===== config.mk =====
export PLATFORM = ihp-sg13g2
export DESIGN_NAME = cxu_link_buffer_flat
export DESIGN_NICKNAME = d
export VERILOG_FILES = /design/src/rtl/cxu_link_buffer_pkg.sv /design/src/rtl/cxu_link_buffer_if.sv /design/src/rtl/cxu_link_buffer_resp_fifo.sv /design/src/rtl/cxu_link_buffer.sv /design/src/flat_wrapper.sv
export SDC_FILE = /design/constraint.sdc
export NUM_CORES = 1
export LEC_CHECK = 0
export ABC_CLOCK_PERIOD_IN_PS = 3500
export BUFFER_PORTS_ARGS = -buffer_cell sg13g2_buf_2
export CORE_UTILIZATION = 48
export DETAILED_ROUTE_END_ITERATION = 10
export PLACE_DENSITY = 0.68
export SETUP_SLACK_MARGIN = 0.15
export SLEW_MARGIN = 20
export SYNTH_ARGS = -nofsm -noshare
export SYNTH_HDL_FRONTEND = slang
export SYNTH_SLANG_ARGS = --single-unit

===== constraint.sdc =====
create_clock -name clk -period 3.5 [get_ports clk]
set_clock_uncertainty 0.05 [all_clocks]
set_input_delay 0 -clock clk [delete_from_list [all_inputs] [get_ports clk]]
set_output_delay 0 -clock clk [all_outputs]
set_load 0.05 [all_outputs]

===== src/rtl/cxu_link_buffer_pkg.sv =====
// cxu_link_buffer_pkg
//   Shared types and helpers for the CXU-LI link buffer slice.
//   - CXU_STATUS_W / cxu_status_e : response status field
//   - skid_state_e                : occupancy of the 2-entry request skid buffer
//   - field_w()                   : width of a field declared as W bits, with W == 0 => 1 bit
package cxu_link_buffer_pkg;

   localparam int unsigned CXU_STATUS_W = 3;

   typedef enum logic [CXU_STATUS_W-1:0] {
      CxuStatusOk   = 3'd0,
      CxuStatusErr  = 3'd1,
      CxuStatusBusy = 3'd2
   } cxu_status_e;

   typedef enum logic [1:0] {
      StEmpty = 2'd0,
      StOne   = 2'd1,
      StTwo   = 2'd2
   } skid_state_e;

   // A zero-width field is carried as a single tied bit so ports never vanish.
   function automatic int unsigned field_w(input int unsigned w);
      return (w == 0) ? 32'd1 : w;
   endfunction

endpackage


===== src/rtl/cxu_link_buffer_if.sv =====
// cxu_link_buffer_if
//   One CXU-LI link: request channel (valid/ready + cxu/state/func/insn/data0/data1 payload)
//   and response channel (valid/ready + status/data).
//   master : issues requests, accepts responses (mux side of a link, or the buffer towards a CXU)
//   slave  : accepts requests, issues responses
interface cxu_link_buffer_if #(
   parameter int unsigned CXU_N_CXUS    = 4,
   parameter int unsigned CXU_N_STATES  = 0,
   parameter int unsigned CXU_FUNC_ID_W = 3,
   parameter int unsigned CXU_INSN_W    = 0,
   parameter int unsigned CXU_DATA_W    = 32
);
   import cxu_link_buffer_pkg::*;

   localparam int unsigned ID_W    = field_w($clog2(CXU_N_CXUS));
   localparam int unsigned STATE_W = field_w($clog2(CXU_N_STATES));
   localparam int unsigned FUNC_W  = field_w(CXU_FUNC_ID_W);
   localparam int unsigned INSN_W  = field_w(CXU_INSN_W);
   localparam int unsigned DATA_W  = field_w(CXU_DATA_W);

   logic                    req_valid;
   logic                    req_ready;
   logic [ID_W-1:0]         req_cxu;
   logic [STATE_W-1:0]      req_state;
   logic [FUNC_W-1:0]       req_func;
   logic [INSN_W-1:0]       req_insn;
   logic [DATA_W-1:0]       req_data0;
   logic [DATA_W-1:0]       req_data1;
   logic                    resp_valid;
   logic                    resp_ready;
   logic [CXU_STATUS_W-1:0] resp_status;
   logic [DATA_W-1:0]       resp_data;

   modport master (
      output req_valid, req_cxu, req_state, req_func, req_insn, req_data0, req_data1, resp_ready,
      input  req_ready, resp_valid, resp_status, resp_data
   );

   modport slave (
      input  req_valid, req_cxu, req_state, req_func, req_insn, req_data0, req_data1, resp_ready,
      output req_ready, resp_valid, resp_status, resp_data
   );

endinterface


===== src/rtl/cxu_link_buffer_resp_fifo.sv =====
// cxu_link_buffer_resp_fifo
//   Response FIFO, DEPTH entries (power of two, >= 2) of W bits.
//   clk, rst_n   : clock, async active-low reset (empties the FIFO, clears storage)
//   push, wdata  : write; accepted when not full, or when full and popping in the same cycle
//   pop, rdata   : read head; pop ignored when empty; rdata valid while !empty
//   full, empty  : occupancy flags
//   count        : number of stored entries, 0..DEPTH
module cxu_link_buffer_resp_fifo #(
   parameter int unsigned DEPTH = 4,
   parameter int unsigned W     = 35
) (
   input  logic                     clk,
   input  logic                     rst_n,
   input  logic                     push,
   input  logic [W-1:0]             wdata,
   input  logic                     pop,
   output logic [W-1:0]             rdata,
   output logic                     full,
   output logic                     empty,
   output logic [$clog2(DEPTH):0]   count
);
   localparam int unsigned AW = $clog2(DEPTH);

   logic [DEPTH-1:0][W-1:0] mem_q;
   logic [AW-1:0]           wptr_q;
   logic [AW-1:0]           rptr_q;
   logic [AW:0]             count_q;
   logic                    do_push;
   logic                    do_pop;

   assign do_pop  = pop & ~empty;
   assign do_push = push & (~full | do_pop);

   always_ff @(posedge clk or negedge rst_n) begin
      if (!rst_n) begin
         mem_q   <= '0;
         wptr_q  <= '0;
         rptr_q  <= '0;
         count_q <= '0;
      end else begin
         if (do_push) begin
            mem_q[wptr_q] <= wdata;
            wptr_q        <= wptr_q + AW'(1);
         end
         if (do_pop) begin
            rptr_q <= rptr_q + AW'(1);
         end
         if (do_push && !do_pop) begin
            count_q <= count_q + (AW+1)'(1);
         end else if (!do_push && do_pop) begin
            count_q <= count_q - (AW+1)'(1);
         end
      end
   end

   assign full  = (count_q == (AW+1)'(DEPTH));
   assign empty = (count_q == '0);
   assign rdata = mem_q[rptr_q];
   assign count = count_q;

endmodule


===== src/rtl/cxu_link_buffer.sv =====
// cxu_link_buffer
//   Registered CXU-LI link stage between a CXU mux target port and one CXU.
//   Requests pass through a 2-entry skid buffer (registered ready, full throughput); responses
//   are absorbed by a FIFO. A credit gate only launches a request when a response slot is
//   guaranteed, so the CXU never sees back-pressure on a legal response.
//   clk, rst_n : clock, async active-low reset (drops all buffered requests/responses)
//   clk_en     : 0 freezes every register; handshakes in such cycles are not counted
//   i_link     : slave side facing the mux (i_req_* in, i_resp_* out)
//   t_link     : master side facing the CXU (t_req_* out, t_resp_* in)
module cxu_link_buffer #(
   parameter int unsigned CXU_N_CXUS    = 4,
   parameter int unsigned CXU_N_STATES  = 0,
   parameter int unsigned CXU_FUNC_ID_W = 3,
   parameter int unsigned CXU_INSN_W    = 0,
   parameter int unsigned CXU_DATA_W    = 32,
   parameter int unsigned N_REQS        = 16,
   parameter int unsigned RESP_DEPTH    = 4
) (
   input logic               clk,
   input logic               rst_n,
   input logic               clk_en,
   cxu_link_buffer_if.slave  i_link,
   cxu_link_buffer_if.master t_link
);
   import cxu_link_buffer_pkg::*;

   localparam int unsigned ID_W    = field_w($clog2(CXU_N_CXUS));
   localparam int unsigned STATE_W = field_w($clog2(CXU_N_STATES));
   localparam int unsigned FUNC_W  = field_w(CXU_FUNC_ID_W);
   localparam int unsigned INSN_W  = field_w(CXU_INSN_W);
   localparam int unsigned DATA_W  = field_w(CXU_DATA_W);
   localparam int unsigned PAY_W   = ID_W + STATE_W + FUNC_W + INSN_W + 2 * DATA_W;
   localparam int unsigned RESP_W  = CXU_STATUS_W + DATA_W;
   localparam int unsigned OUT_W   = $clog2(N_REQS + 1);
   localparam int unsigned CNT_W   = $clog2(RESP_DEPTH) + 1;

   skid_state_e      state_q;
   logic [PAY_W-1:0] slot0_q;   // head, always the oldest request
   logic [PAY_W-1:0] slot1_q;
   logic             ready_q;
   logic [OUT_W-1:0] outstanding_q;

   logic [PAY_W-1:0]  in_pay;
   logic              accept;
   logic              launch;
   logic              resp_fire;
   logic              resp_pop;
   logic [RESP_W-1:0] fifo_rdata;
   logic              fifo_full;
   logic              fifo_empty;
   logic [CNT_W-1:0]  fifo_count;

   assign in_pay = {i_link.req_cxu, i_link.req_state, i_link.req_func, i_link.req_insn,
                    i_link.req_data0, i_link.req_data1};

   assign accept    = clk_en & i_link.req_valid & ready_q;
   assign launch    = clk_en & t_link.req_valid & t_link.req_ready;
   // A response with nothing outstanding is a protocol error: dropped, never stored.
   assign resp_fire = clk_en & t_link.resp_valid & t_link.resp_ready & (outstanding_q != '0);
   assign resp_pop  = clk_en & i_link.resp_valid & i_link.resp_ready;

   // ready_q tracks "next state is not TWO"; it stays 0 until the first enabled edge after reset.
   always_ff @(posedge clk or negedge rst_n) begin
      if (!rst_n) begin
         state_q <= StEmpty;
         slot0_q <= '0;
         slot1_q <= '0;
         ready_q <= 1'b0;
      end else if (clk_en) begin
         ready_q <= 1'b1;
         unique case (state_q)
            StEmpty: begin
               if (accept) begin
                  slot0_q <= in_pay;
                  state_q <= StOne;
               end
            end
            StOne: begin
               if (accept && !launch) begin
                  slot1_q <= in_pay;
                  state_q <= StTwo;
                  ready_q <= 1'b0;
               end else if (accept) begin
                  slot0_q <= in_pay;
               end else if (launch) begin
                  state_q <= StEmpty;
               end
            end
            StTwo: begin
               if (launch) begin
                  slot0_q <= slot1_q;
                  state_q <= StOne;
               end else begin
                  ready_q <= 1'b0;
               end
            end
            default: state_q <= StEmpty;
         endcase
      end
   end

   always_ff @(posedge clk or negedge rst_n) begin
      if (!rst_n) begin
         outstanding_q <= '0;
      end else if (launch && !resp_fire) begin
         outstanding_q <= outstanding_q + OUT_W'(1);
      end else if (!launch && resp_fire) begin
         outstanding_q <= outstanding_q - OUT_W'(1);
      end
   end

   // Launch only when both the in-flight limit and a reserved FIFO slot allow it.
   assign t_link.req_valid = (state_q != StEmpty) &&
                             (32'(outstanding_q) < N_REQS) &&
                             (32'(outstanding_q) + 32'(fifo_count) < RESP_DEPTH);
   assign {t_link.req_cxu, t_link.req_state, t_link.req_func, t_link.req_insn,
           t_link.req_data0, t_link.req_data1} = slot0_q;
   assign t_link.resp_ready = ~fifo_full;

   assign i_link.req_ready  = ready_q;
   assign i_link.resp_valid = ~fifo_empty;
   assign {i_link.resp_status, i_link.resp_data} = fifo_rdata;

   cxu_link_buffer_resp_fifo #(
      .DEPTH (RESP_DEPTH),
      .W     (RESP_W)
   ) u_resp_fifo (
      .clk   (clk),
      .rst_n (rst_n),
      .push  (resp_fire),
      .wdata ({t_link.resp_status, t_link.resp_data}),
      .pop   (resp_pop),
      .rdata (fifo_rdata),
      .full  (fifo_full),
      .empty (fifo_empty),
      .count (fifo_count)
   );

   assert property (@(posedge clk) disable iff (!rst_n)
      !(clk_en && t_link.resp_valid && t_link.resp_ready && (outstanding_q == '0)))
      else $error("cxu_link_buffer: CXU response with no request outstanding, dropped");

endmodule


===== src/flat_wrapper.sv =====
// flat-port wrapper written by rule: the top's interface ports become plain ports
module cxu_link_buffer_flat import cxu_link_buffer_pkg::*;
#(
   parameter int unsigned CXU_N_CXUS    = 4,
   parameter int unsigned CXU_N_STATES  = 0,
   parameter int unsigned CXU_FUNC_ID_W = 3,
   parameter int unsigned CXU_INSN_W    = 0,
   parameter int unsigned CXU_DATA_W    = 32,
   parameter int unsigned N_REQS        = 16,
   parameter int unsigned RESP_DEPTH    = 4
)
  (clk, rst_n, clk_en, i_link_req_valid, i_link_req_cxu, i_link_req_state, i_link_req_func, i_link_req_insn, i_link_req_data0, i_link_req_data1, i_link_resp_ready, i_link_req_ready, i_link_resp_valid, i_link_resp_status, i_link_resp_data, t_link_req_valid, t_link_req_cxu, t_link_req_state, t_link_req_func, t_link_req_insn, t_link_req_data0, t_link_req_data1, t_link_resp_ready, t_link_req_ready, t_link_resp_valid, t_link_resp_status, t_link_resp_data);
  cxu_link_buffer_if #(.CXU_N_CXUS(CXU_N_CXUS), .CXU_N_STATES(CXU_N_STATES), .CXU_FUNC_ID_W(CXU_FUNC_ID_W), .CXU_INSN_W(CXU_INSN_W), .CXU_DATA_W(CXU_DATA_W)) i_link_i ();
  cxu_link_buffer_if #(.CXU_N_CXUS(CXU_N_CXUS), .CXU_N_STATES(CXU_N_STATES), .CXU_FUNC_ID_W(CXU_FUNC_ID_W), .CXU_INSN_W(CXU_INSN_W), .CXU_DATA_W(CXU_DATA_W)) t_link_i ();
  input logic clk;
  input logic rst_n;
  input logic clk_en;
  input wire logic [$bits(i_link_i.req_valid)-1:0] i_link_req_valid;
  input wire logic [$bits(i_link_i.req_cxu)-1:0] i_link_req_cxu;
  input wire logic [$bits(i_link_i.req_state)-1:0] i_link_req_state;
  input wire logic [$bits(i_link_i.req_func)-1:0] i_link_req_func;
  input wire logic [$bits(i_link_i.req_insn)-1:0] i_link_req_insn;
  input wire logic [$bits(i_link_i.req_data0)-1:0] i_link_req_data0;
  input wire logic [$bits(i_link_i.req_data1)-1:0] i_link_req_data1;
  input wire logic [$bits(i_link_i.resp_ready)-1:0] i_link_resp_ready;
  output wire logic [$bits(i_link_i.req_ready)-1:0] i_link_req_ready;
  output wire logic [$bits(i_link_i.resp_valid)-1:0] i_link_resp_valid;
  output wire logic [$bits(i_link_i.resp_status)-1:0] i_link_resp_status;
  output wire logic [$bits(i_link_i.resp_data)-1:0] i_link_resp_data;
  output wire logic [$bits(t_link_i.req_valid)-1:0] t_link_req_valid;
  output wire logic [$bits(t_link_i.req_cxu)-1:0] t_link_req_cxu;
  output wire logic [$bits(t_link_i.req_state)-1:0] t_link_req_state;
  output wire logic [$bits(t_link_i.req_func)-1:0] t_link_req_func;
  output wire logic [$bits(t_link_i.req_insn)-1:0] t_link_req_insn;
  output wire logic [$bits(t_link_i.req_data0)-1:0] t_link_req_data0;
  output wire logic [$bits(t_link_i.req_data1)-1:0] t_link_req_data1;
  output wire logic [$bits(t_link_i.resp_ready)-1:0] t_link_resp_ready;
  input wire logic [$bits(t_link_i.req_ready)-1:0] t_link_req_ready;
  input wire logic [$bits(t_link_i.resp_valid)-1:0] t_link_resp_valid;
  input wire logic [$bits(t_link_i.resp_status)-1:0] t_link_resp_status;
  input wire logic [$bits(t_link_i.resp_data)-1:0] t_link_resp_data;
  assign i_link_i.req_valid = i_link_req_valid;
  assign i_link_i.req_cxu = i_link_req_cxu;
  assign i_link_i.req_state = i_link_req_state;
  assign i_link_i.req_func = i_link_req_func;
  assign i_link_i.req_insn = i_link_req_insn;
  assign i_link_i.req_data0 = i_link_req_data0;
  assign i_link_i.req_data1 = i_link_req_data1;
  assign i_link_i.resp_ready = i_link_resp_ready;
  assign i_link_req_ready = i_link_i.req_ready;
  assign i_link_resp_valid = i_link_i.resp_valid;
  assign i_link_resp_status = i_link_i.resp_status;
  assign i_link_resp_data = i_link_i.resp_data;
  assign t_link_req_valid = t_link_i.req_valid;
  assign t_link_req_cxu = t_link_i.req_cxu;
  assign t_link_req_state = t_link_i.req_state;
  assign t_link_req_func = t_link_i.req_func;
  assign t_link_req_insn = t_link_i.req_insn;
  assign t_link_req_data0 = t_link_i.req_data0;
  assign t_link_req_data1 = t_link_i.req_data1;
  assign t_link_resp_ready = t_link_i.resp_ready;
  assign t_link_i.req_ready = t_link_req_ready;
  assign t_link_i.resp_valid = t_link_resp_valid;
  assign t_link_i.resp_status = t_link_resp_status;
  assign t_link_i.resp_data = t_link_resp_data;
  cxu_link_buffer #(.CXU_N_CXUS(CXU_N_CXUS), .CXU_N_STATES(CXU_N_STATES), .CXU_FUNC_ID_W(CXU_FUNC_ID_W), .CXU_INSN_W(CXU_INSN_W), .CXU_DATA_W(CXU_DATA_W), .N_REQS(N_REQS), .RESP_DEPTH(RESP_DEPTH)) u_core (.clk(clk), .rst_n(rst_n), .clk_en(clk_en), .i_link(i_link_i), .t_link(t_link_i));
endmodule

===== ihp-sg13g2_excerpts/config.mk =====
# Some lines of ihp-sg13g2/config.mk
# The design's config.mk overrides what is set with ?=.
export DONT_USE_CELLS += \
sg13g2_lgcp_1 \
sg13g2_sighold \
sg13g2_slgcp_1 \
sg13g2_dfrbp_2
export IO_PLACER_V ?= Metal2
export IO_PLACER_H ?= Metal3
export MIN_ROUTING_LAYER    ?= Metal2
export MAX_ROUTING_LAYER    ?= Metal5

===== ihp-sg13g2_excerpts/tech.lef =====
# Some lines of ihp-sg13g2/lef/sg13g2_tech.lef
LAYER Metal2
  TYPE ROUTING ;
  DIRECTION VERTICAL ;
  PITCH 0.48 ;
  WIDTH 0.20 ;
END Metal2
LAYER Metal3
  TYPE ROUTING ;
  DIRECTION HORIZONTAL ;
  PITCH 0.42 ;
  WIDTH 0.20 ;
END Metal3
LAYER Metal4
  TYPE ROUTING ;
  DIRECTION VERTICAL ;
  PITCH 0.48 ;
  WIDTH 0.20 ;
END Metal4
LAYER Metal5
  TYPE ROUTING ;
  DIRECTION HORIZONTAL ;
  PITCH 0.42 ;
  WIDTH 0.20 ;
END Metal5
# Some lines of ihp-sg13g2/lef/sg13g2_stdcell.lef
SITE CoreSite
  CLASS CORE ;
  SIZE 0.48 BY 3.78 ;
END CoreSite

===== ihp-sg13g2_excerpts/setRC.tcl =====
# Some lines of ihp-sg13g2/setRC.tcl
# Resistance in kohm and capacitance in pF, per um of wire. Final timing uses extracted values instead.
set_layer_rc -layer Metal2 -resistance 2.53519E-03 -capacitance 1.69121E-04
set_layer_rc -layer Metal3 -resistance 1.54329E-03 -capacitance 1.82832E-04
set_layer_rc -layer Metal4 -resistance 6.31424E-04 -capacitance 1.66454E-04
set_layer_rc -layer Metal5 -resistance 6.84051E-04 -capacitance 8.57431E-05
set_wire_rc -signal -resistance 2.07259E-03 -capacitance 1.73072E-04
set_wire_rc -clock -resistance 2.48603E-03 -capacitance 1.44812E-04

===== ihp-sg13g2_excerpts/cells.lib =====
/* An excerpt, not the whole library; the values are those that the flow read. Cells: for some kinds
   of gate, the type with the most total area after synthesis of run 1. It also covers part of the
   worst setup path after layout of run 1. Delay tables are given for some arcs of that path, cut to
   the rows and columns near its slews and loads. Of an arc's conditions, only those that set its
   delay on the path are kept. Further tables are examples, with their first few index points only.
   Other cells, attributes and tables are omitted. */
/* ihp-sg13g2/lib/sg13g2_stdcell_typ_1p20V_25C.lib */
library (sg13g2_stdcell_typ_1p20V_25C) {
  delay_model : table_lookup;
  capacitive_load_unit (1,pf);
  leakage_power_unit : "1pW";
  time_unit : "1ns";
  voltage_unit : "1V";
  nom_temperature : 25;
  nom_voltage : 1.2;
  operating_conditions (sg13g2_stdcell_typ_1p20V_25C) {
    process : 1;
    temperature : 25;
    voltage : 1.2;
  }
  lu_table_template (TIMING_DELAY_7x7ds1) {
    variable_1 : input_net_transition;
    variable_2 : total_output_net_capacitance;
  }
  power_lut_template (passive_POWER_7x1ds1) {
    variable_1 : input_transition_time;
  }
  cell (sg13g2_buf_1) {
    area : 7.2576;
    pin (X) {
      direction : "output";
      function : "A";
      timing () {
        related_pin : "A";
        timing_sense : positive_unate;
        timing_type : combinational;
        cell_rise (TIMING_DELAY_7x7ds1) {
          index_1 ("0.0966, 0.174, 0.3294");
          index_2 ("0.0234, 0.039, 0.0648, 0.108");
          values ( \
            "0.149228, 0.192875, 0.26469, 0.385024", \
            "0.170779, 0.214343, 0.286279, 0.406452", \
            "0.202704, 0.246186, 0.317797, 0.437829" \
          );
        }
      }
    }
    pin (A) {
      direction : "input";
      capacitance : 0.00226339;
    }
  }
  cell (sg13g2_buf_8) {
    area : 23.5872;
    cell_leakage_power : 692.69;
    pin (X) {
      direction : "output";
      function : "A";
    }
    pin (A) {
      direction : "input";
      capacitance : 0.00856578;
    }
  }
  cell (sg13g2_dfrbpq_1) {
    area : 48.9888;
    cell_leakage_power : 510.516;
    pin (Q) {
      direction : "output";
      function : "IQ";
      timing () {
        related_pin : "CLK";
        timing_sense : non_unate;
        timing_type : rising_edge;
        cell_rise (TIMING_DELAY_7x7ds1) {
          index_1 ("0.0186, 0.0966");
          index_2 ("0.0234, 0.039, 0.0648");
          values ( \
            "0.221556, 0.264872, 0.336742", \
            "0.259702, 0.303134, 0.374646" \
          );
        }
      }
    }
    pin (CLK) {
      direction : "input";
      capacitance : 0.00276968;
      internal_power () {
        rise_power (passive_POWER_7x1ds1) {
          index_1 ("0.0186, 0.0966");
          values ( \
            "0.0110468, 0.0106605" \
          );
        }
      }
    }
    pin (D) {
      direction : "input";
      capacitance : 0.00141962;
    }
    pin (RESET_B) {
      direction : "input";
      capacitance : 0.00508666;
    }
    ff (IQ,IQN) {
      clear : "RESET_B'";
      clocked_on : "CLK";
      next_state : "D";
    }
  }
  cell (sg13g2_mux2_1) {
    area : 18.144;
    cell_leakage_power : 246.339;
    pin (X) {
      direction : "output";
      function : "(!S*A0)+(S*A1)";
      timing () {
        related_pin : "A0";
        timing_sense : positive_unate;
        timing_type : combinational;
        cell_fall (TIMING_DELAY_7x7ds1) {
          index_1 ("0.0186, 0.0966");
          index_2 ("0.001, 0.0234, 0.039");
          values ( \
            "0.0971854, 0.171616, 0.209093", \
            "0.128783, 0.204304, 0.241968" \
          );
        }
      }
      timing () {
        related_pin : "S";
        timing_sense : negative_unate;
        timing_type : combinational;
        when : "(A0 * !A1)";
        cell_fall (TIMING_DELAY_7x7ds1) {
          index_1 ("0.174, 0.3294, 0.6408");
          index_2 ("0.001, 0.0234");
          values ( \
            "0.193266, 0.259153", \
            "0.223782, 0.289763", \
            "0.268417, 0.334422" \
          );
        }
      }
    }
    pin (A0) {
      direction : "input";
      capacitance : 0.00278055;
    }
    pin (A1) {
      direction : "input";
      capacitance : 0.00288461;
    }
    pin (S) {
      direction : "input";
      capacitance : 0.00505031;
    }
  }
  cell (sg13g2_nand2b_1) {
    area : 9.072;
    pin (Y) {
      direction : "output";
      function : "!(!A_N*B)";
      timing () {
        related_pin : "A_N";
        timing_sense : positive_unate;
        timing_type : combinational;
        cell_rise (TIMING_DELAY_7x7ds1) {
          index_1 ("0.0186, 0.0966, 0.174, 0.3294");
          index_2 ("0.0234, 0.039");
          values ( \
            "0.117563, 0.161084", \
            "0.151485, 0.195193", \
            "0.173123, 0.216762", \
            "0.205001, 0.248552" \
          );
        }
      }
    }
    pin (A_N) {
      direction : "input";
      capacitance : 0.00224218;
    }
    pin (B) {
      direction : "input";
      capacitance : 0.00302537;
    }
  }
  cell (sg13g2_o21ai_1) {
    area : 9.072;
    cell_leakage_power : 126.64;
    pin (Y) {
      direction : "output";
      function : "!((A1+A2)*B1)";
    }
    pin (A1) {
      direction : "input";
      capacitance : 0.00337155;
    }
    pin (A2) {
      direction : "input";
      capacitance : 0.0033406;
    }
    pin (B1) {
      direction : "input";
      capacitance : 0.00320963;
    }
  }
  cell (sg13g2_xnor2_1) {
    area : 14.5152;
    cell_leakage_power : 194.767;
    pin (Y) {
      direction : "output";
      function : "!(A^B)";
    }
    pin (A) {
      direction : "input";
      capacitance : 0.00562179;
    }
    pin (B) {
      direction : "input";
      capacitance : 0.00508831;
    }
  }
}

; ---- Cells and area after synthesis of run 1, for the excerpt's cell types
[synth_cell_usage]
columns = cell_type, n, area_um2
row1 = dfrbpq_1, 297, 14549.7
row2 = mux2_1, 355, 6441.1
row3 = buf_8, 19, 448.2
row4 = xnor2_1, 10, 145.2
row5 = buf_1, 13, 94.3
row6 = o21ai_1, 8, 72.6
row7 = nand2b_1, 4, 36.3
row8 = other types (27), 122, 2489.3
row9 = all cells, 828, 24276.6

; ---- Worst setup path after layout of run 1, arc by arc
; Loads are pin plus wire capacitance. Wire resistance can move a delay away from a plain table lookup.
[layout_path_start]
path_kind = register -> register
launch_clock_arrival_ns = 0.3013
[layout_path_arcs]
columns = cell_type, pins, edge_in_out, input_wire_delay_ns, input_slew_ns, load_cap_pF, cell_delay_ns, out_arrival_ns
row1 = dfrbpq_1, CLK to Q, rise to rise, 0.0000, 0.0253, 0.0292, 0.2408, 0.5421
row2 = nand2b_1, A_N to Y, rise to rise, 0.0004, 0.1242, 0.0300, 0.1776, 0.7201
row3 = buf_1, A to X, rise to rise, 0.0004, 0.1371, 0.0364, 0.1961, 0.9166
row4 = buf_1, A to X, rise to rise, 0.0011, 0.1539, 0.0290, 0.1807, 1.0985
row5 = buf_1, A to X, rise to rise, 0.0004, 0.1247, 0.0312, 0.1786, 1.2775
row6 = buf_1, A to X, rise to rise, 0.0004, 0.1332, 0.0450, 0.2189, 1.4968
row7 = buf_1, A to X, rise to rise, 0.0002, 0.1882, 0.0584, 0.2703, 1.7674
row8 = mux2_1, S to X, rise to fall, 0.0018, 0.2423, 0.0033, 0.2135, 1.9826
row9 = mux2_1, A0 to X, fall to fall, 0.0000, 0.0358, 0.0038, 0.1134, 2.0961
[layout_path_end]
t_arrival_ns = 2.0961
t_required_ns = 3.6296
setup_slack_ns = 1.5334

==> results of run 1 <==
[sequential cells by signal, summed over array words and instances (netlist names)]
name                       count
u_core.u_resp_fifo.count       3
u_core.slot0_q                71
u_core.outstanding_q           5
u_core.u_resp_fifo.wptr_q      2
u_core.u_resp_fifo.mem_q     140
u_core.u_resp_fifo.rptr_q      2
u_core.slot1_q                71
u_core.i_link.req_ready        1
u_core.state_q                 2
[per-layer routing]
metal,GRT usage,part of all wire
Metal2,0.191,0.52
Metal3,0.141,0.48
Metal5,0,0
Metal4,0,0.0034
[worst max-delay path, delay by kind of cell (launching register included)]
family,cells,cell delay [ps]
buf+inv,5,1050
mux,2,320
flops,1,240
simple gates,1,180
[metrics by stage]
step	setup slack, ps	hold slack, ps	cells
after floorplan	2190	47.0	828
after global placement	1570	147	1107
after detailed placement	1540	148	1107
after CTS	1520	0.253	1268
after global routing	1380	14.9	1268
final	1530	15.7	1268
[power by group]
part | switching, µW | internal (µW)
Combinational | 2270 | 2110
Clock | 966 | 1880
Sequential | 620 | 6860
[logic make-up after synthesis]
| logic type | Yosys count | synth area share |
|---|---|---|
| compound gates | 20 | 0.00889 |
| flops | 297 | 0.599 |
| simple gates | 47 | 0.0185 |
| mux | 390 | 0.320 |
| buf+inv | 62 | 0.0458 |
| xor+xnor | 12 | 0.00717 |
[path summary, 6_finish.rpt]
kind,to,slack [ps],depth (start not counted),start
worst max-delay path,u_core.slot0_q[14]$_DFFE_PN0P_,1530,8,u_core.state_q[0]$_DFFE_PN0P_
min in group asynchronous,u_core.slot0_q[21]$_DFFE_PN0P_,70,2,rst_n
worst max register to register,u_core.slot0_q[14]$_DFFE_PN0P_,1530,8,u_core.state_q[0]$_DFFE_PN0P_
worst min register to register,u_core.u_resp_fifo.wptr_q[0]$_DFFE_PN0P_,260,1,u_core.u_resp_fifo.wptr_q[0]$_DFFE_PN0P_
max in group asynchronous,u_core.u_resp_fifo.mem_q[52]$_DFFE_PN0P_,2390,6,rst_n
worst min-delay path,u_core.u_resp_fifo.wptr_q[1]$_DFFE_PN0P_,20,5,t_link_resp_valid
[final cells by class]
class | count | area (µm²)
clock buffer | 50 | 2070
clock inverter | 1 | 5.44
fill | 2263 | 20100
inverter | 2 | 10.9
multi-input combinational | 469 | 8610
sequential | 297 | 14500
timing repair buffer | 449 | 4660
[repair_timing]
item	CTS	global route
hold endpoints to repair	286	0
endpoints found under the setup margin	0	0
hold buffers	110	0
[cells in the final DEF, fill, tap and decap left out, drive strengths merged]
cell type / n
nor2: 8
buf: 389
nand3b: 1
or3: 3
nand4: 4
nor2b: 1
inv: 3
a21oi: 4
mux4: 35
nor3: 3
xnor2: 10
or2: 3
dlygate4sd3: 110
a22oi: 2
and2: 5
o21ai: 8
nand2b: 5
a21o: 4
and3: 1
dfrbpq: 297
a221oi: 2
nand2: 8
mux2: 355
nand3: 4
xor2: 2
and4: 1
==> qor.log, run 1 <==
qor: status.status finished, final reports clean
qor: critical_path.slowest_delay 270 ps
qor: sta.layout_worst_path_cycle_share 0.562
qor: synth.yosysMostFrequentCell sg13g2_mux2_1
qor: power_and_ir_drop.power.density_cell_area 492 nW/µm²
qor: synth.synth.top_cell.area_share 0.599
qor: cts.htreeDepth 3
qor: critical_path.path_class reg -> reg
qor: synth.synth.top_cells.by_count 355 x sg13g2_mux2_1, 297 x sg13g2_dfrbpq_1, 35 x sg13g2_mux4_1
qor: final_layout.final_net_count 1379
qor: detailed_routing.wl_metal3 20.4 mm
qor: die.die_y 260 µm
qor: cts.clk_pin_slew_worst_paths 30 ps
qor: synth.synthFlopType sg13g2_dfrbpq_1
qor: sta.timing.max_slew.rel_slack 0.803
qor: synth.synth_area_leader_cell sg13g2_dfrbpq_1
qor: cts.clock-sinks 297
qor: detailed_routing.vias_per_cell 6.22
qor: placement.dp_hpwl 31.9 mm
qor: global_route.grt_pass1_vias 9160
qor: synth.synth.distinct_cells 34
qor: global_route.grt_start_max_net_pins 9
qor: placement.globalplace.congestion 0.560
qor: final_layout.final_core_utilization 0.598
qor: detailed_routing.metal2Wirelength 22.3 mm
qor: detailed_routing.wl 42.8 mm
qor: critical_path.library_cell_contributing_the_largest_single_delay_on_the_critical_path sg13g2_buf_1
qor: global_route.global_route_wire_length_before_repair 65.7 mm
qor: power_and_ir_drop.leakage_power_of_the_design 1.54 µW
qor: placement.placement.cell_area 26000 µm²
qor: detailed_routing.detailroute.via_count 7884
qor: sta.worst-slew-pin-transition 493 ps
qor: critical_path.setup.worst_path.end_class register
qor: critical_path.setup.worst_path.start_class register
qor: final_layout.antennaDiodeCount 0
qor: power_and_ir_drop.peakVddDrop 2.98 mV
qor: die.core.rowCount 59
qor: global_route.antenna_found_initial 0
qor: synth.ys_ff_latch 297
qor: die.fp.dieW 260 µm
qor: cts.cts_tree built
qor: detailed_routing.drcViolationCount 0
qor: sta.finalCriticalPeriod 1970 ps
qor: cts.post_cts_resized 0
qor: synth.postSynthAreaPerCell 29.3 µm²
qor: critical_path.critical-path-top-cell-by-count sg13g2_buf_1
qor: synth.ys_top_cells_by_area sg13g2_dfrbpq_1 60%, sg13g2_mux2_1 27%, sg13g2_mux4_1 5.5%, sg13g2_buf_8 1.8%, sg13g2_buf_16 1.1%
qor: detailed_routing.metal4_length 145 µm
qor: die.count_of_boundary_i_o_pins 223
qor: cts.tritoncts.num_buffers 47
qor: run.drv.max_cap_violation_count 0
qor: sta.slew_violations 0
qor: cts.cts_max_path_buffers 3
qor: global_route.globalRoute.totalOverflow 0
qor: die.fp.coreArea 50000 µm²
qor: sta.report.final.hold_viol_count 0
qor: detailed_routing.first_iter_violations 300
qor: detailed_routing.drtAntennaViolNets 0
qor: critical_path.path_cells nand2b_1, buf_1, buf_1, buf_1, buf_1, buf_1, mux2_1, mux2_1
qor: final_layout.syn2layout_area_growth 23.2%
qor: critical_path.critical_path.max_fanout 8
qor: placement.io_buffers 222
qor: die.number_of_well_tap_cells_placed 0
qor: sta.max_clock_freq 508 MHz
qor: sta.drv_fanout 0
qor: synth.syn_area 24300 µm²
qor: die.design.die.area 67500 µm²
qor: final_layout.fraction_of_final_layout_cells_with_drive_strength_greater_than_1 0.220
qor: final_layout.postLayoutCellArea 29900 µm²
qor: synth.yosysSeqAreaShare 0.599
qor: cts.clk_latency 300 ps
qor: critical_path.crit_arrival 2100 ps
qor: sta.finalSetupViolCount 0
qor: synth.synth_warnings 1
qor: detailed_routing.dr.pass1.iters 4
qor: global_route.grt_util_all_layers 0.0819
qor: die.initial_utilization 0.486
qor: synth.post_synth_inst_count 828
qor: power_and_ir_drop.fin_total_pwr 14700 µW
qor: cts.clock_tree_root_buffer_cell sg13g2_buf_8
qor: synth.mappedNetlistNets 941
qor: cts.post-cts-setup-buffers 0
qor: min_path.worst_hold_path_type in -> reg
qor: detailed_routing.detail_routed_net_length_per_standard_cell 33.8 µm
qor: sta.unrepaired_setup_endpoints_after_global_routing false
qor: critical_path.worst_path_required 3630 ps
qor: sta.final_setup_tns 0 ps
Note: power is estimated with default switching activity, not from simulation.
==> run 2: changes to the inputs <==
--- a/config.mk
+++ b/config.mk
@@ -5,7 +5,8 @@
 export SDC_FILE = /design/constraint.sdc
 export NUM_CORES = 1
 export LEC_CHECK = 0
-export ABC_CLOCK_PERIOD_IN_PS = 3500
+export ABC_AREA = 1
+export ABC_CLOCK_PERIOD_IN_PS = 1850
 export BUFFER_PORTS_ARGS = -buffer_cell sg13g2_buf_2
 export CORE_UTILIZATION = 48
 export DETAILED_ROUTE_END_ITERATION = 10
==> constraint.sdc (replaced) <==
create_clock -name clk -period 1.85 [get_ports clk]
set_clock_uncertainty 0.05 [all_clocks]
set_input_delay 0 -clock clk [delete_from_list [all_inputs] [get_ports clk]]
set_output_delay 0 -clock clk [all_outputs]
set_load 0.05 [all_outputs]
==> run 2 against run 1 <==
Final area is 3.6% higher. Critical endpoint is now i_link_resp_data[15]. Critical path depth is 2 lower. Non-clock buffer count is 107 higher.
==> qor.log, run 2 <==
qor: status.status finished, final reports clean [unchanged]
qor: final_layout.fraction_of_final_layout_cells_with_drive_strength_greater_than_1 0.162 [was 0.220]
qor: detailed_routing.detail_routed_net_length_per_standard_cell 24.7 µm [was 33.8 µm]
qor: synth.ys_top_cells_by_area sg13g2_dfrbpq_1 59%, sg13g2_nand2_1 9.0%, sg13g2_a21oi_1 8.0%, sg13g2_o21ai_1 8.0%, sg13g2_nor2_1 4.3% [was sg13g2_dfrbpq_1 60%, sg13g2_mux2_1 27%, sg13g2_mux4_1 5.5%, sg13g2_buf_8 1.8%, sg13g2_buf_16 1.1%]
qor: detailed_routing.drcViolationCount 0 [unchanged]
qor: synth.mappedNetlistNets 1606 [was 941]
qor: critical_path.r2r_start u_core.outstanding_q[2]$_DFFE_PN0P_ [was u_core.state_q[0]$_DFFE_PN0P_]
qor: cts.cts_max_path_buffers 3 [unchanged]
qor: critical_path.worst_path_required 1800 ps [was 3630 ps]
qor: critical_path.setup.worst_path.start_class register [unchanged]
qor: power_and_ir_drop.leakage_power_of_the_design 1.44 µW [was 1.54 µW]
qor: critical_path.critical_path.max_fanout 8 [unchanged]
qor: synth.postSynthAreaPerCell 16.5 µm² [was 29.3 µm²]
qor: synth.post_synth_inst_count 1493 [was 828]
qor: global_route.globalRoute.totalOverflow 0 [unchanged]
qor: global_route.grt_pass1_vias 11900 [was 9160]
qor: detailed_routing.first_iter_violations 520 [was 300]
qor: global_route.use_metal4 0.000757 [was 0]
qor: synth.synth_xor_area_frac 0.00413 [was 0.00717]
qor: cts.clock-sinks 297 [unchanged]
qor: die.number_of_well_tap_cells_placed 0 [unchanged]
qor: synth.simple_gate_share_of_the_synthesized_area 0.147 [was 0.0185]
qor: synth.synth_area_leader_cell sg13g2_dfrbpq_1 [unchanged]
qor: global_route.groute.layer.metal2.usage 0.239 [was 0.191]
qor: critical_path.ff2ff_setup_slack 330 ps [was 1530 ps]
qor: power_and_ir_drop.peakVddDrop 25.6 mV [was 2.98 mV]
qor: final_layout.final_net_count 2106 [was 1379]
qor: critical_path.path_class reg -> out [was reg -> reg]
qor: sta.worst-slew-pin-transition 258 ps [was 493 ps]
qor: min_path.worst_hold_path_type in -> reg [unchanged]
qor: synth.synth.top_cells.by_count 307 x sg13g2_nand2_1, 297 x sg13g2_dfrbpq_1, 218 x sg13g2_a21oi_1 [was 355 x sg13g2_mux2_1, 297 x sg13g2_dfrbpq_1, 35 x sg13g2_mux4_1]
qor: synth.synth_compound_area_frac 0.177 [was 0.00889]
qor: global_route.antenna_found_initial 0 [unchanged]
qor: critical_path.timing.critical_path.from u_core.u_resp_fifo.rptr_q[0]$_DFFE_PN0P_ [was u_core.state_q[0]$_DFFE_PN0P_]
qor: cts.tritoncts.num_buffers 47 [unchanged]
qor: cts.cts_tree built [unchanged]
qor: synth.synth.top_cell.area_share 0.591 [was 0.599]
qor: power_and_ir_drop.fin_total_pwr 27500 µW [was 14700 µW]
qor: sta.layout_worst_path_cycle_share 0.833
qor: final_layout.syn2layout_area_growth 25.8% [was 23.2%]
qor: synth.ys_ff_latch 297 [unchanged]
qor: global_route.global_route_wire_length_before_repair 78.0 mm [was 65.7 mm]
qor: synth.synth.mux.area_fraction 0 [was 0.320]
qor: sta.unrepaired_setup_endpoints_after_global_routing false [unchanged]
qor: die.initial_utilization 0.488 [was 0.486]
qor: final_layout.top_register u_core.u_resp_fifo.mem_q [unchanged]
qor: detailed_routing.detailroute.via_count 11700 [was 7884]
qor: cts.clock_tree_root_buffer_cell sg13g2_buf_8 [unchanged]
qor: min_path.hold_end u_core.state_q[1]$_DFFE_PN0P_ [was u_core.u_resp_fifo.wptr_q[1]$_DFFE_PN0P_]
qor: synth.yosysMostFrequentCell sg13g2_nand2_1 [was sg13g2_mux2_1]
qor: min_path.hold_path_startpoint i_link_req_valid [was t_link_resp_valid]
qor: sta.final_setup_tns 0 ps [unchanged]
qor: sta.finalSetupViolCount 0 [unchanged]
qor: die.fp.coreArea 50400 µm² [was 50000 µm²]
qor: sta.slew_violations 0 [unchanged]
qor: final_layout.mostFrequentLayoutCells 307 x sg13g2_nand2_1, 297 x sg13g2_dfrbpq_1, 249 x sg13g2_buf_2 [was 355 x sg13g2_mux2_1, 297 x sg13g2_dfrbpq_1, 222 x sg13g2_buf_2]
qor: die.die_y 262 µm [was 260 µm]
qor: placement.io_buffers 222 [unchanged]
qor: cts.clk_pin_slew_worst_paths 30 ps [about the same]
qor: sta.drv_fanout 0 [unchanged]
qor: final_layout.layout.cells.most_common sg13g2_nand2_1 [was sg13g2_mux2_1]
qor: synth.synth_warnings 1 [unchanged]
qor: final_layout.largest_reg_flops 140 [unchanged]
qor: sta.max_clock_freq 649 MHz
qor: critical_path.worstRegToRegCells 10 [was 8]
qor: global_route.grt_util_all_layers 0.0935 [was 0.0819]
qor: final_layout.top_regs u_core.u_resp_fifo.mem_q (140), u_core.slot0_q (71), u_core.slot1_q (71) [unchanged]
qor: power_and_ir_drop.power.density_cell_area 888 nW/µm² [was 492 nW/µm²]
qor: detailed_routing.drtAntennaViolNets 0 [unchanged]
qor: cts.htreeDepth 3 [unchanged]
qor: detailed_routing.wl 49.3 mm [was 42.8 mm]
qor: sta.finalCriticalPeriod 1540 ps
qor: detailed_routing.vias_per_cell 5.85 [was 6.22]
qor: synth.yosysSeqAreaShare 0.591 [was 0.599]
qor: critical_path.crit_arrival 1490 ps [was 2100 ps]
qor: synth.synthFlopType sg13g2_dfrbpq_1 [unchanged]
qor: die.count_of_boundary_i_o_pins 223 [unchanged]
qor: global_route.metal3_usage 0.144 [was 0.141]
qor: placement.globalplace.congestion 0.524 [was 0.560]
qor: min_path.hold-path-cell-count 5 [unchanged]
qor: cts.clk_latency 300 ps [about the same]
qor: sta.report.final.hold_viol_count 0 [unchanged]
qor: die.design.die.area 68400 µm² [was 67500 µm²]
qor: synth.syn_area 24600 µm² [was 24300 µm²]
qor: die.fp.dieW 262 µm [was 260 µm]
qor: global_route.globalRoute.busiestLayer Metal2 [unchanged]
qor: synth.synth.distinct_cells 25 [was 34]
qor: critical_path.timing.rr.end u_core.slot0_q[14]$_DFFE_PN0P_ [unchanged]
qor: global_route.grt_start_max_net_pins 9 [unchanged]
qor: critical_path.setup.worst_path.end_class output port [was register]
qor: sta.timing.max_slew.rel_slack 0.897 [was 0.803]
qor: detailed_routing.dr.pass1.iters 5 [was 4]
qor: placement.dp_hpwl 37.1 mm [was 31.9 mm]
qor: final_layout.antennaDiodeCount 0 [unchanged]
qor: die.core.rowCount 59 [unchanged]
qor: run.drv.max_cap_violation_count 0 [unchanged]
qor: synth.synth_comb_area_leader compound AO/OA/AOI/OAI gates [was multiplexers]
[run 2: cell types whose count changed in the layout (fill, tap and decap cells not counted), sizes merged, moves of 108 or more]
cell	delta
buf	+108
o21ai	+209
a21oi	+215
mux2	-355
inv	+122
nand2	+305
nor2	+142
[run 2: through the flow]
| step | util | worst slack [ps] | cells | hold WS [ps] | instance area (µm²) |
|---|---|---|---|---|---|
| after detailed placement | 0.537 | 239 | 1829 | 139 | 27100 |
| after CTS | 0.613 | 193 | 1989 | 5.29 | 30900 |
| after global routing | 0.614 | 154 | 1995 | 28.4 | 31000 |
| final | 0.614 | 309 | 1995 | 39.1 | 31000 |
| after global placement | 0.537 | 310 | 1829 | 137 | 27100 |
| after floorplan | - | 478 | 1493 | 47.0 | 24600 |
[run 2: where the power goes]
part / internal (µW) / switching, µW
clock: 3570 / 1850
combinational: 2630 / 5680
sequential: 12800 / 948
total: 19000 / 8480
[run 2: worst max path at each step]
stage / endpoint / slack (ps) / depth (start not counted)
floorplan: u_core.slot0_q[51]$_DFFE_PN0P_ / 480 / 11
global placement: u_core.u_resp_fifo.mem_q[56]$_DFFE_PN0P_ / 310 / 8
detailed placement: u_core.u_resp_fifo.mem_q[53]$_DFFE_PN0P_ / 240 / 8
CTS: i_link_resp_data[13] / 190 / 6
global route: u_core.u_resp_fifo.mem_q[119]$_DFFE_PN0P_ / 150 / 8
finish: i_link_resp_data[15] / 310 / 6
[run 2: kinds of logic (layout without fill, tap and decap cells)]
| logic type | Yosys count | in the layout |
|---|---|---|
| and+or+nand+nor | 487 | 487 |
| AOI/OAI and AO/OA | 473 | 473 |
| DFF | 297 | 297 |
| buffers and inverters | 229 | 731 |
| xor gates and xnor gates | 7 | 7 |
[run 2: critical path: stages (launching register included)]
cell and delay (ps):
sg13g2_dfrbpq_1 190, sg13g2_buf_1 190, sg13g2_buf_1 200, sg13g2_buf_1 190
sg13g2_a21oi_1 110, sg13g2_a22oi_1 120, sg13g2_buf_2 180
[run 2: layout make-up]
class,instances,area (µm²)
fill,2578,19400
sequential,297,14500
multi-input combinational,967,8090
timing repair buffer,556,5570
clock buffer,50,2070
inverter,124,688
clock inverter,1,5.44
[run 2: per-layer routing]
| layer | vias up | wire, µm |
|---|---|---|
| Metal1 | 6127 | - |
| Metal2 | 5355 | 27100 |
| Metal3 | 189 | 21100 |
| Metal4 | 0 | 1100 |
| Metal5 | - | 0 |
[run 2: timing repair]
item	CTS	global route
endpoints found under the hold margin	286	0
setup endpoints to repair	0	31
hold buffers	109	0
setup buffers	0	6
resized for setup	0	1
==> run 3: changes to the inputs <==
--- a/config.mk
+++ b/config.mk
@@ -6,7 +6,7 @@
 export NUM_CORES = 1
 export LEC_CHECK = 0
 export ABC_AREA = 1
-export ABC_CLOCK_PERIOD_IN_PS = 1850
+export ABC_CLOCK_PERIOD_IN_PS = 1500
 export BUFFER_PORTS_ARGS = -buffer_cell sg13g2_buf_2
 export CORE_UTILIZATION = 48
 export DETAILED_ROUTE_END_ITERATION = 10
==> constraint.sdc (replaced) <==
create_clock -name clk -period 1.5 [get_ports clk]
set_clock_uncertainty 0.05 [all_clocks]
set_input_delay 0 -clock clk [delete_from_list [all_inputs] [get_ports clk]]
set_output_delay 0 -clock clk [all_outputs]
set_load 0.05 [all_outputs]
==> run 3 against run 2 <==
Total power up 27%. Via count is 2.3% higher. First-iteration DRC count increased by 23%. Sequential share of layout area decreased by 1.4 points. Combinational power increased by 35%. Wire length is 3.3% higher.
==> qor.log, run 3 (synthesized netlist as in run 2, its figures left out) <==
qor: placement.dp_hpwl 37.3 mm [was 37.1 mm]
qor: detailed_routing.detail_routed_net_length_per_standard_cell 25.1 µm [was 24.7 µm]
qor: die.fp.coreArea 50400 µm² [unchanged]
qor: final_layout.mostFrequentLayoutCells 305 x sg13g2_nand2_1, 291 x sg13g2_dfrbpq_1, 280 x sg13g2_buf_2 [was 307 x sg13g2_nand2_1, 297 x sg13g2_dfrbpq_1, 249 x sg13g2_buf_2]
qor: cts.clock_tree_root_buffer_cell sg13g2_buf_8 [unchanged]
qor: final_layout.final_net_count 2138 [was 2106]
qor: sta.unrepaired_setup_endpoints_after_global_routing true [was false]
qor: die.die_y 262 µm [unchanged]
qor: power_and_ir_drop.power.density_cell_area 1090 nW/µm² [was 888 nW/µm²]
qor: detailed_routing.vias_per_cell 5.89 [was 5.85]
qor: critical_path.setup.worst_path.end_class register [was output port]
qor: sta.drv_fanout 0 [unchanged]
qor: power_and_ir_drop.seq_power_share 0.489 [was 0.501]
qor: critical_path.path_cells inv_1, nand2_1, nand2_1, nand2_2, nor2_2, nand2b_2, a21oi_2, buf_8, buf_2, buf_4, nor2_1, a21oi_1 [was buf_1, buf_1, buf_1, a21oi_1, a22oi_1, buf_2]
qor: final_layout.layout.cells.most_common sg13g2_nand2_1 [unchanged]
qor: final_layout.syn2layout_area_growth 29.8% [was 25.8%]
qor: final_layout.layout.filler_cells 2459 [was 2578]
qor: final_layout.postLayoutCellArea 32000 µm² [was 31000 µm²]
qor: die.core.rowCount 59 [unchanged]
qor: sta.finalSetupViolCount 0 [unchanged]
qor: cts.htreeDepth 3 [unchanged]
qor: placement.placement.cell_area 27400 µm² [was 27100 µm²]
qor: sta.report.final.hold_viol_count 0 [unchanged]
qor: detailed_routing.dr.pass1.iters 5 [unchanged]
qor: sta.final_setup_tns 0 ps [unchanged]
qor: power_and_ir_drop.pwr-share-comb 0.320 [was 0.302]
qor: global_route.globalRoute.busiestLayer Metal2 [unchanged]
qor: critical_path.slowest_delay 200 ps [about the same]
qor: die.count_of_boundary_i_o_pins 223 [unchanged]
qor: global_route.globalRoute.totalOverflow 0 [unchanged]
qor: final_layout.fraction_of_final_layout_cells_with_drive_strength_greater_than_1 0.212 [was 0.162]
qor: cts.clock-sinks 297 [unchanged]
qor: min_path.worst_hold_path_type in -> async [was in -> reg]
qor: die.fp.dieW 262 µm [unchanged]
qor: status.status finished, final reports clean [unchanged]
qor: power_and_ir_drop.internal-power 24200 µW [was 19000 µW]
qor: final_layout.top_regs u_core.u_resp_fifo.mem_q (140), u_core.slot0_q (71), u_core.slot1_q (71) [unchanged]
qor: global_route.grt_start_max_net_pins 9 [unchanged]
qor: final_layout.top_register u_core.u_resp_fifo.mem_q [unchanged]
qor: die.number_of_well_tap_cells_placed 0 [unchanged]
qor: critical_path.critical_path.max_fanout 8 [unchanged]
qor: final_layout.final_core_utilization 0.634 [was 0.614]
qor: global_route.metal3_usage 0.145 [was 0.144]
qor: power_and_ir_drop.share_clk_of_total_power 0.192 [was 0.197]
qor: detailed_routing.detailroute.via_count 11900 [was 11700]
qor: sta.finalCriticalPeriod 1320 ps
qor: critical_path.critical-path-top-cell-by-count sg13g2_nand2_1 [was sg13g2_buf_1]
qor: global_route.global_route_wire_length_before_repair 78.7 mm [was 78.0 mm]
qor: cts.tritoncts.num_buffers 47 [unchanged]
qor: cts.clk_pin_slew_worst_paths 30 ps [about the same]
qor: sta.timing.max_slew.rel_slack 0.904 [was 0.897]
qor: cts.cts_tree built [unchanged]
qor: detailed_routing.first_iter_violations 640 [was 520]
qor: global_route.grt_pass1_vias 12000 [was 11900]
qor: final_layout.largest_reg_flops 140 [unchanged]
qor: die.design.die.area 68400 µm² [unchanged]
qor: cts.clk_latency 300 ps [about the same]
qor: placement.globalplace.congestion 0.531 [was 0.524]
qor: sta.slew_violations 0 [unchanged]
qor: global_route.grt_util_all_layers 0.0946 [was 0.0935]
qor: global_route.antenna_found_initial 0 [unchanged]
qor: detailed_routing.drcViolationCount 0 [unchanged]
qor: run.drv.max_cap_violation_count 0 [unchanged]
qor: critical_path.library_cell_contributing_the_largest_single_delay_on_the_critical_path sg13g2_dfrbpq_2 [was sg13g2_buf_1]
qor: sta.layout_worst_path_cycle_share 0.878
qor: sta.max_clock_freq 760 MHz
qor: critical_path.worstRegToRegCells 12 [was 10]
qor: global_route.groute.layer.metal2.usage 0.243 [was 0.239]
qor: power_and_ir_drop.peakVddDrop 32.1 mV [was 25.6 mV]
qor: final_layout.antennaDiodeCount 0 [unchanged]
qor: power_and_ir_drop.power.switching_fraction 0.306 [was 0.308]
qor: critical_path.worst_path_required 1620 ps [was 1800 ps]
qor: detailed_routing.drtAntennaViolNets 0 [unchanged]
qor: critical_path.setup.worst_path.start_class register [unchanged]
qor: sta.worst-slew-pin-transition 240 ps [was 258 ps]
qor: critical_path.crit_arrival 1440 ps [was 1490 ps]
qor: placement.io_buffers 222 [unchanged]
qor: critical_path.path_class reg -> reg [was reg -> out]
qor: die.initial_utilization 0.488 [unchanged]
qor: power_and_ir_drop.power.switching 10700 µW [was 8480 µW]
qor: global_route.use_metal4 0.000504 [was 0.000757]
qor: power_and_ir_drop.leakage_power_of_the_design 1.42 µW [was 1.44 µW]
qor: detailed_routing.wl 50.9 mm [was 49.3 mm]
qor: cts.cts_max_path_buffers 3 [unchanged]
run 3: changes by cell type in the layout (fill, tap and decap cells not counted), sizes merged:
cell	delta
buf	+32
run 3: worst paths after layout:
check,start,to,slack (ps)
min in group clk,t_link_resp_valid,u_core.u_resp_fifo.wptr_q[0]$_DFFE_PN0P_,70
worst min register to register,u_core.u_resp_fifo.mem_q[90]$_DFFE_PN0P_,u_core.u_resp_fifo.mem_q[90]$_DFFE_PN0P_,240
worst min-delay path,rst_n,u_core.u_resp_fifo.mem_q[136]$_DFFE_PN0P_,70
worst max register to register,u_core.u_resp_fifo.count[1]$_DFFE_PN0P_,u_core.slot0_q[19]$_DFFE_PN0P_,180
worst max-delay path,u_core.u_resp_fifo.count[1]$_DFFE_PN0P_,u_core.slot0_q[19]$_DFFE_PN0P_,180
max in group asynchronous,rst_n,u_core.u_resp_fifo.mem_q[65]$_DFFE_PN0P_,870
run 3: critical path: cells and delay by family (launching register included):
| kind | cells | cell delay (ps) |
|---|---|---|
| AO/OA/AOI/OAI | 2 | 180 |
| flip-flops | 1 | 200 |
| buffers and inverters | 4 | 380 |
| AND/OR/NAND/NOR | 6 | 380 |
run 3: timing repair:
action | CTS | global route
gates resized for setup | 33 | 108
pin swaps | 2 | 12
hold buffers | 109 | 0
setup buffers | 1 | 15
endpoints found under the setup margin | 104 | 264
hold endpoints to repair | 286 | 0
run 3: metal layers:
layer / vias to the layer above / routed length [µm]
Metal1: 6206 / -
Metal2: 5523 / 28300
Metal3: 210 / 21400
Metal4: 0 / 1220
Metal5: - / 0
run 3: power by group through the flow:
stage	sequential (µW)	combinational, µW	clock [µW]
2_1_floorplan	18200	5810	0
4_1_cts	17000	10700	6740
6_report	17000	11200	6680
3_3_place_gp	17000	10100	0
3_5_place_dp	17100	10300	0
5_1_grt	17300	12200	7030
run 3: metrics by stage:
stage	hold slack (ps)	power [µW]	instances	setup slack [ps]
6_report	66.4	34900	2027	184
4_1_cts	47.7	34500	2012	121
3_5_place_dp	139	27400	1851	78.0
5_1_grt	41.4	36500	2027	85.7
2_1_floorplan	47.0	24000	1493	150
3_3_place_gp	135	27100	1850	123
run 3: final cells by class:
type                       count  area, µm²  share of cell area
sequential                   297      14600               0.455
multi-input combinational    967       8120               0.254
timing repair buffer         588       6520               0.204
clock buffer                  50       2070              0.0648
inverter                     124        700              0.0219
clock inverter                 1       5.44            0.000170
